[config.mk]
export PLATFORM = asap7
export DESIGN_NAME = interrupt_controller
export DESIGN_NICKNAME = d
export VERILOG_FILES = /design/src/rtl/interrupt_controller.sv
export SDC_FILE = /design/constraint.sdc
export NUM_CORES = 1
export LEC_CHECK = 0
export BUFFER_PORTS_ARGS = -buffer_cell BUFx4_ASAP7_75t_R
export CORE_AREA = 1 1 7.3 7.5
export CORNER = WC
export CTS_CLUSTER_DIAMETER = 5
export CTS_CLUSTER_SIZE = 16
export DETAILED_ROUTE_END_ITERATION = 12
export DIE_AREA = 0 0 8.3 8.5
export MAX_ROUTING_LAYER = M5
export PLACE_DENSITY = 0.89
export SETUP_SLACK_MARGIN = 50.0
export SLEW_MARGIN = 20
export SYNTH_ARGS = -nofsm -noshare
export SYNTH_HDL_FRONTEND = slang
export SYNTH_SLANG_ARGS = --single-unit
export TNS_END_PERCENT = 30
[constraint.sdc]
# times in ps, capacitances in fF
create_clock -name clk -period 410 [get_ports clk]
set_input_delay 0 -clock clk [delete_from_list [all_inputs] [get_ports clk]]
set_output_delay 0 -clock clk [all_outputs]
set_load 1 [all_outputs]
[src/rtl/interrupt_controller.sv]
// Level-sensitive interrupt controller: picks the lowest enabled pending line,
// raises a trap request, acknowledges the source and tracks handler return.
//
// state     | meaning
// ----------|----------------------------------------------------------
// S_IDLE    | no interrupt in service; watching enabled requests
// S_TAKE    | trap request raised; ack emitted on the first unstalled cycle
// S_HANDLER | handler running; no nesting, waiting for an unstalled mret
// S_RET     | one-cycle handler-return pulse, then back to idle
module interrupt_controller #(
    parameter int N_IRQ = 16
) (
    input  logic             clk,
    input  logic             rst,
    input  logic [N_IRQ-1:0] irq_req,
    input  logic [31:0]      mie,
    input  logic             exception,
    input  logic             mret,
    input  logic             stall,
    output logic             irq_o,
    output logic [31:0]      irq_cause_o,
    output logic [N_IRQ-1:0] irq_ack_o,
    output logic             irq_ret_o,
    output logic             busy_o
);

    typedef enum logic [1:0] {
        S_IDLE,
        S_TAKE,
        S_HANDLER,
        S_RET
    } state_t;

    state_t           state;
    logic [3:0]       idx;
    logic [3:0]       low_idx;
    logic [N_IRQ-1:0] pend;
    logic             unused_mie;

    // Enable bits above N_IRQ have no line to gate.
    assign unused_mie = ^mie;

    always_comb begin
        pend = irq_req & mie[N_IRQ-1:0];
    end

    // Scan from the top so the lowest set bit wins.
    always_comb begin
        low_idx = 4'd0;
        for (int i = N_IRQ - 1; i >= 0; i--) begin
            if (pend[i]) begin
                low_idx = 4'(i);
            end
        end
    end

    // The ack is the only output that must follow the current stall level.
    always_comb begin
        irq_ack_o = '0;
        if (irq_o && !stall) begin
            irq_ack_o = N_IRQ'(1) << idx;
        end
    end

    always_ff @(posedge clk) begin
        if (rst) begin
            state       <= S_IDLE;
            idx         <= 4'd0;
            irq_cause_o <= 32'd0;
            irq_o       <= 1'b0;
            irq_ret_o   <= 1'b0;
            busy_o      <= 1'b0;
        end else begin
            case (state)
                S_IDLE: begin
                    if ((pend != '0) && !exception && !stall) begin
                        state       <= S_TAKE;
                        idx         <= low_idx;
                        irq_cause_o <= 32'h8000_0010 + {28'd0, low_idx};
                        irq_o       <= 1'b1;
                        busy_o      <= 1'b1;
                    end
                end
                S_TAKE: begin
                    if (!stall) begin
                        state <= S_HANDLER;
                        irq_o <= 1'b0;
                    end
                end
                S_HANDLER: begin
                    if (mret && !stall) begin
                        state     <= S_RET;
                        irq_ret_o <= 1'b1;
                    end
                end
                S_RET: begin
                    state     <= S_IDLE;
                    irq_ret_o <= 1'b0;
                    busy_o    <= 1'b0;
                end
                default: begin
                    state     <= S_IDLE;
                    irq_o     <= 1'b0;
                    irq_ret_o <= 1'b0;
                    busy_o    <= 1'b0;
                end
            endcase
        end
    end

endmodule

==> results.toml, run 1 <==
[run_status]
outcome = "finished clean"

[place]
gp_congestion = 0.593
dp_hpwl_microns = 313
post-place-ws_ps = 66.8
io_buffers = 61

[logic_synthesis]
synth-main-ff-cell = "DFFHQNx1"
synthTopCellsByArea = "DFFHQNx1 19%, BUFx2 15%, AND3x1 7.6%"
synth-warning-count = 1
ys_ff_latch = 10
ys_seq_area_frac = 0.195
netlist_area_sq_um = 15.0
syn_inst = 141
async_flop_share = 0
yosys.cell_types.count = 29
syn_area_per_cell_sq_um = 0.106
synth_commonest_cells = "31 x BUFx2, 13 x AND3x1, 13 x INVx1, 10 x DFFHQNx1, 10 x NOR2x1"
synth.most_common_cell = "BUFx2"
synth.largest_area_cell = "DFFHQNx1"
synth_top_area_frac = 0.195

[sta]
fin_tns_setup_ps = 0
finClkSkew_ps = 3.14
worst_slack_ps = 66.7
period_share = 0.837
slew_violations = 0
hold_violations = 0
fin_crit_ps = 343
setup_viol = 0
rsz0062_at_grt = "false"
timing.fmax_ghz = 2.91
slew_headroom = 0.577
worst_pin_slew_ps = 135

[clock_network]
cts_root_buf = "BUFx2"
cts_resized = 0
clock_path_buffers = 2
clk_pin_slew_ps = 26
clkLatencyLatePin_ps = 56
cts_made_buffers = 3
cts_tree = "done"
numClockSinks = 10
post-cts-setup-buffer-count = 0
htree_levels = 1

[drt]
first_pass_iters = 3
post-route-drc-count = 0
num_vias = 1338
routed_via_density = 5.46
ant_nets = 0
wl_per_cell_microns = 1.41
initialDrtViolationCount = 9
drt-total-wl_microns = 346

[power]
p_per_area_nw_per_um2 = 3110
max-vdd-ir-drop_uv = 971
leakage_nw = 294

[critical_path]
cp-startpoint = "state[0]"
path_class = "flip-flop to flip-flop"
worst_setup_path_start_kind = "flip-flop"
end_kind = "flip-flop"
crit_fanout = 10
rrSetupSlack_ps = 67
reg2reg_to = "idx[2]"
crit_arrival_ps = 378
worstPathRequired_ps = 445
timing.rr.start = "state[0]"
reg2regPathDepth = 4

[global_routing]
grt_max_degree = 11
grt_pass1_vias = 1353
grt_pass1_wl_microns = 542
grt-ovfl-total = 0
gr-usage-all-layers = 0.0785

[die]
io_pins = 104
die-height_microns = 8.50
core.rowCount = 23
initial_core_util = 0.385
dieArea_sq_um = 70.6
core_area_sq_um = 38.9
die_x_microns = 8.30

[final_layout]
layout.nets = 254
drive_gt1_frac = 0.432
finish.utilization = 0.551
area_growth_syn_to_layout_pct = 43.2
antenna_cells = 0

[min_path]
worstHoldStart = "irq_req[0]"
hold_depth = 3
worstHoldEndpoint = "idx[0]"
hold_class = "input pin to flip-flop"

[flow_run]
drv_cap = 0
==> report_power, final <==
group / leakage, nW / switching (W) / internal (W)
Combinational: 265 / 0.0000118 / 0.0000154
Clock: 2.83 / 0.00000658 / 0.00000584
Sequential: 26.6 / 0.00000175 / 0.0000250
==> metal layers <==
layer | wire, microns | part of all wire | vias to the layer above | global-route usage
M6 | 0 | 0 | 0 | -
M1 | - | - | 556 | -
M7 | 0 | 0 | - | -
M3 | 131 | 0.38 | 112 | 0.103
M4 | 46 | 0.13 | 33 | 0.0280
M5 | 37 | 0.11 | 0 | 0.0474
M2 | 129 | 0.37 | 637 | 0.121
==> cell usage in the layout, fill, tap and decap left out, drive strengths merged, types with 3 or more instances in the layout <==
master	instances
AND2	5
AND3	13
AO21	5
AO22	8
AO32	3
AOI211	3
AOI22	4
BUF	66
DFFHQN	10
INV	16
NAND2	9
NOR2	10
OA21	3
OR3	3
OR4	3
TIELO	26
==> repair_timing <==
item,in CTS,in global routing
hold endpoints to repair,5,0
hold buffers,1,0
endpoints found under the setup margin,0,0
==> layout make-up <==
type                            count  area, sq um
Clock buffer                        3        0.219
Fill cell                         228         17.5
Inverter                           16        0.773
Multi-Input combinational cell     81         8.69
Sequential cell                    10         2.92
Tap cell                           46         1.34
Tie cell                           26         1.14
Timing Repair Buffer               63         6.37
==> through the flow <==
stage | total power, W | instance area (sq um) | hold slack (ps) | instances
6_report | 0.0000667 | 21.4 | 2.27 | 245
2_1_floorplan | 0.0000462 | 16.1 | 23.5 | 166
3_5_place_dp | 0.0000548 | 21.2 | 42.7 | 241
3_3_place_gp | 0.0000546 | 21.2 | 42.2 | 241
5_1_grt | 0.0000690 | 21.4 | 1.78 | 245
4_1_cts | 0.0000668 | 21.4 | 1.54 | 245
==> sequential cells by signal (all words and copies together) (netlist names) <==
register and flops:
irq_o 1, idx 3, busy_o 1, irq_ret_o 1
state 2, irq_cause_o 2
==> logic make-up (layout without fill, tap and decap cells) <==
| family | after synthesis | count (layout) | synth area share |
|---|---|---|---|
| AO/OA/AOI/OAI | 35 | 35 | 0.303 |
| buffers and inverters | 49 | 82 | 0.222 |
| flip-flops | 10 | 10 | 0.195 |
| other | 1 | 26 | 0.00292 |
| AND/OR/NAND/NOR | 46 | 46 | 0.278 |
==> worst max-delay path by stage <==
| stage | endpoint | slack [ps] | cells past startpoint |
|---|---|---|---|
| 2_1_floorplan | state[0] | 60 | 5 |
| 3_3_place_gp | idx[2] | 69 | 4 |
| 3_5_place_dp | idx[2] | 67 | 4 |
| 4_1_cts | idx[2] | 65 | 4 |
| 5_1_grt | idx[2] | 52 | 4 |
| 6_report | idx[2] | 67 | 4 |
==> worst max-delay path, cell delays in order (launching register included) <==
cell	delay, ps
DFFHQNx1	97
AND4x1	70
OAI21x1	62
OR4x1	73
AOI21x1	19
Power figures use the tool's default switching activity.
==> run 2, diff against run 1 <==
- ABC_AREA: default -> 1
- CORE_AREA: 1 1 7.3 7.5 -> 1 1 7.7 7.9
- DIE_AREA: 0 0 8.3 8.5 -> 0 0 8.7 8.9
- PLACE_DENSITY: 0.89 -> 0.85
- clock period: 410 -> 305 ps (I/O delays scaled with it)
==> run 2 against run 1 <==
Compared with the run above:
- clock skew is 1.3 ps higher
- critical path depth is 2 higher
- cell count is 9.4% higher
- combinational power is 110% higher
- clock power is 84% higher
- global-route usage is 0.84 points lower
- worst setup slack worse by 61 ps
- critical path type unchanged
- highest routed layer unchanged
==> results.toml, run 2 <==
[critical_path]
end_kind = "flip-flop"
crit_fanout = 6
reg2reg_to = "state[0]"
rrSetupSlack_ps = 6
crit_arrival_ps = 342
worst_setup_path_start_kind = "flip-flop"
worstPathRequired_ps = 348
timing.rr.start = "state[1]"
path_class = "flip-flop to flip-flop"
reg2regPathDepth = 6

[sta]
worst_slack_ps = 5.91
period_share = 0.981
finClkSkew_ps = 4.43
worst_pin_slew_ps = 57.2
slew_headroom = 0.821
slew_violations = 0
fin_crit_ps = 299
setup_viol = 0
fin_tns_setup_ps = 0
hold_violations = 0
rsz0062_at_grt = "true"
timing.fmax_ghz = 3.34

[logic_synthesis]
synth_commonest_cells = "29 x BUFx2, 16 x AND4x1, 13 x INVx1, 13 x NAND2x1, 10 x DFFHQNx1"
synth.most_common_cell = "BUFx2"
synth-warning-count = 1
yosys.cell_types.count = 28
synthTopCellsByArea = "DFFHQNx1 19%, BUFx2 14%, AND4x1 11%"
netlist_area_sq_um = 15.4
synth-main-ff-cell = "DFFHQNx1"
syn_area_per_cell_sq_um = 0.106
ys_ff_latch = 10
synth.largest_area_cell = "DFFHQNx1"
synth_top_area_frac = 0.189
syn_inst = 146
ys_seq_area_frac = 0.189
async_flop_share = 0

[global_routing]
grt_pass1_wl_microns = 557
grt_max_degree = 11
gr-usage-all-layers = 0.0701
grt_pass1_vias = 1400
grt-ovfl-total = 0

[place]
dp_hpwl_microns = 297
dpl.cell_count = 258
io_buffers = 61
post-place-ws_ps = 3.46
gp_congestion = 0.545

[clock_network]
clk_pin_slew_ps = 31
cts_tree = "done"
cts_root_buf = "BUFx2"
clkLatencyLatePin_ps = 58
numClockSinks = 10
cts_made_buffers = 3
htree_levels = 1
clock_path_buffers = 2

[run_status]
outcome = "finished clean"

[drt]
drt-total-wl_microns = 321
num_vias = 1339
routed_via_density = 5.00
initialDrtViolationCount = 7
wl_per_cell_microns = 1.20
ant_nets = 0
post-route-drc-count = 0
first_pass_iters = 2

[power]
p_per_area_nw_per_um2 = 5030
leakage_nw = 338
power.total_w = 0.000119
max-vdd-ir-drop_uv = 1230

[final_layout]
antenna_cells = 0
layout_commonest_cell = "BUFx4"
area_growth_syn_to_layout_pct = 53.4
largest_register_ff_count = 3
n_fill_cell = 257
top_regs = "idx x3, irq_cause_o x2, state x2"
final_cell_mix = "45 x BUFx4, 26 x TIELOx1, 17 x BUFx4f, 16 x AND4x1, 16 x BUFx2"
regMostFlops = "idx"
fin_cells = 268
drive_gt1_frac = 0.564
multi_input_area_sq_um = 9.33
seqCellArea_sq_um = 2.92
layout.nets = 272

[die]
core_area_sq_um = 44.8
initial_core_util = 0.344
io_pins = 104
die-height_microns = 8.90
die_x_microns = 8.70
core.rowCount = 25
dieArea_sq_um = 77.4

[min_path]
hold_depth = 4
hold_class = "input pin to flip-flop"
worstHoldEndpoint = "irq_o"
worstHoldStart = "rst"

[flow_run]
drv_cap = 0
[run 2: cell type report]
class	instances	area share
Tap cell	50	0.0617
Tie cell	26	0.0481
Sequential cell	10	0.123
Inverter	18	0.0407
Clock buffer	4	0.0142
Multi-Input combinational cell	85	0.395
Timing Repair Buffer	75	0.317
[run 2: where the power goes]
group | switching [W] | total [W] | internal, W
combinational | 0.0000260 | 0.0000582 | 0.0000318
clock | 0.0000103 | 0.0000228 | 0.0000125
sequential | 0.00000181 | 0.0000378 | 0.0000360
total | 0.0000382 | 0.000119 | 0.0000803
[run 2: what timing repair did]
action	in CTS	in global routing
resized for setup	15	10
pin swaps	1	8
setup endpoints to repair	26	26
hold buffers	3	0
endpoints found under the hold margin	6	0
setup buffers	3	0
[run 2: critical path: stages (launching register included)]
cell      delay, ps
DFFHQNx1         86
AND4x2           61
NAND2x1          20
AND2x4           37
INVx4            16
OR3x1            24
AND3x2           38
[run 2: worst max path at each step]
stage,startpoint,end,slack (ps),depth (start not counted)
2_1_floorplan,state[0],idx[2],-21,6
3_3_place_gp,irq_req[0],idx[0],6,10
3_5_place_dp,irq_req[0],idx[1],3,10
4_1_cts,irq_cause_o[3],irq_ack_o[13],7,4
5_1_grt,irq_cause_o[3],irq_ack_o[13],-4,4
6_report,state[1],state[0],6,6
[run 2: logic make-up after synthesis]
family / share of synthesized area
simple gates: 0.406
compound gates: 0.184
flops: 0.189
other cells: 0.00284
buf+inv: 0.219
[run 2: through the flow]
stage	hold slack (ps)	area [sq um]	util
3_3_place_gp	30.6	22.3	0.498
2_1_floorplan	-8.68	16.5	-
4_1_cts	9.23	23.5	0.524
3_5_place_dp	30.9	22.3	0.498
5_1_grt	8.45	23.6	0.527
6_report	7.92	23.6	0.527
[run 2: routing by layer]
layer	part of all wire	routed length, microns	GRT usage	vias to the layer above
M1	-	-	-	574
M2	0.36	115	0.102	618
M3	0.42	135	0.102	104
M4	0.11	34	0.0196	43
M5	0.11	36	0.0414	0
M6	0	0	-	0
M7	0	0	-	-
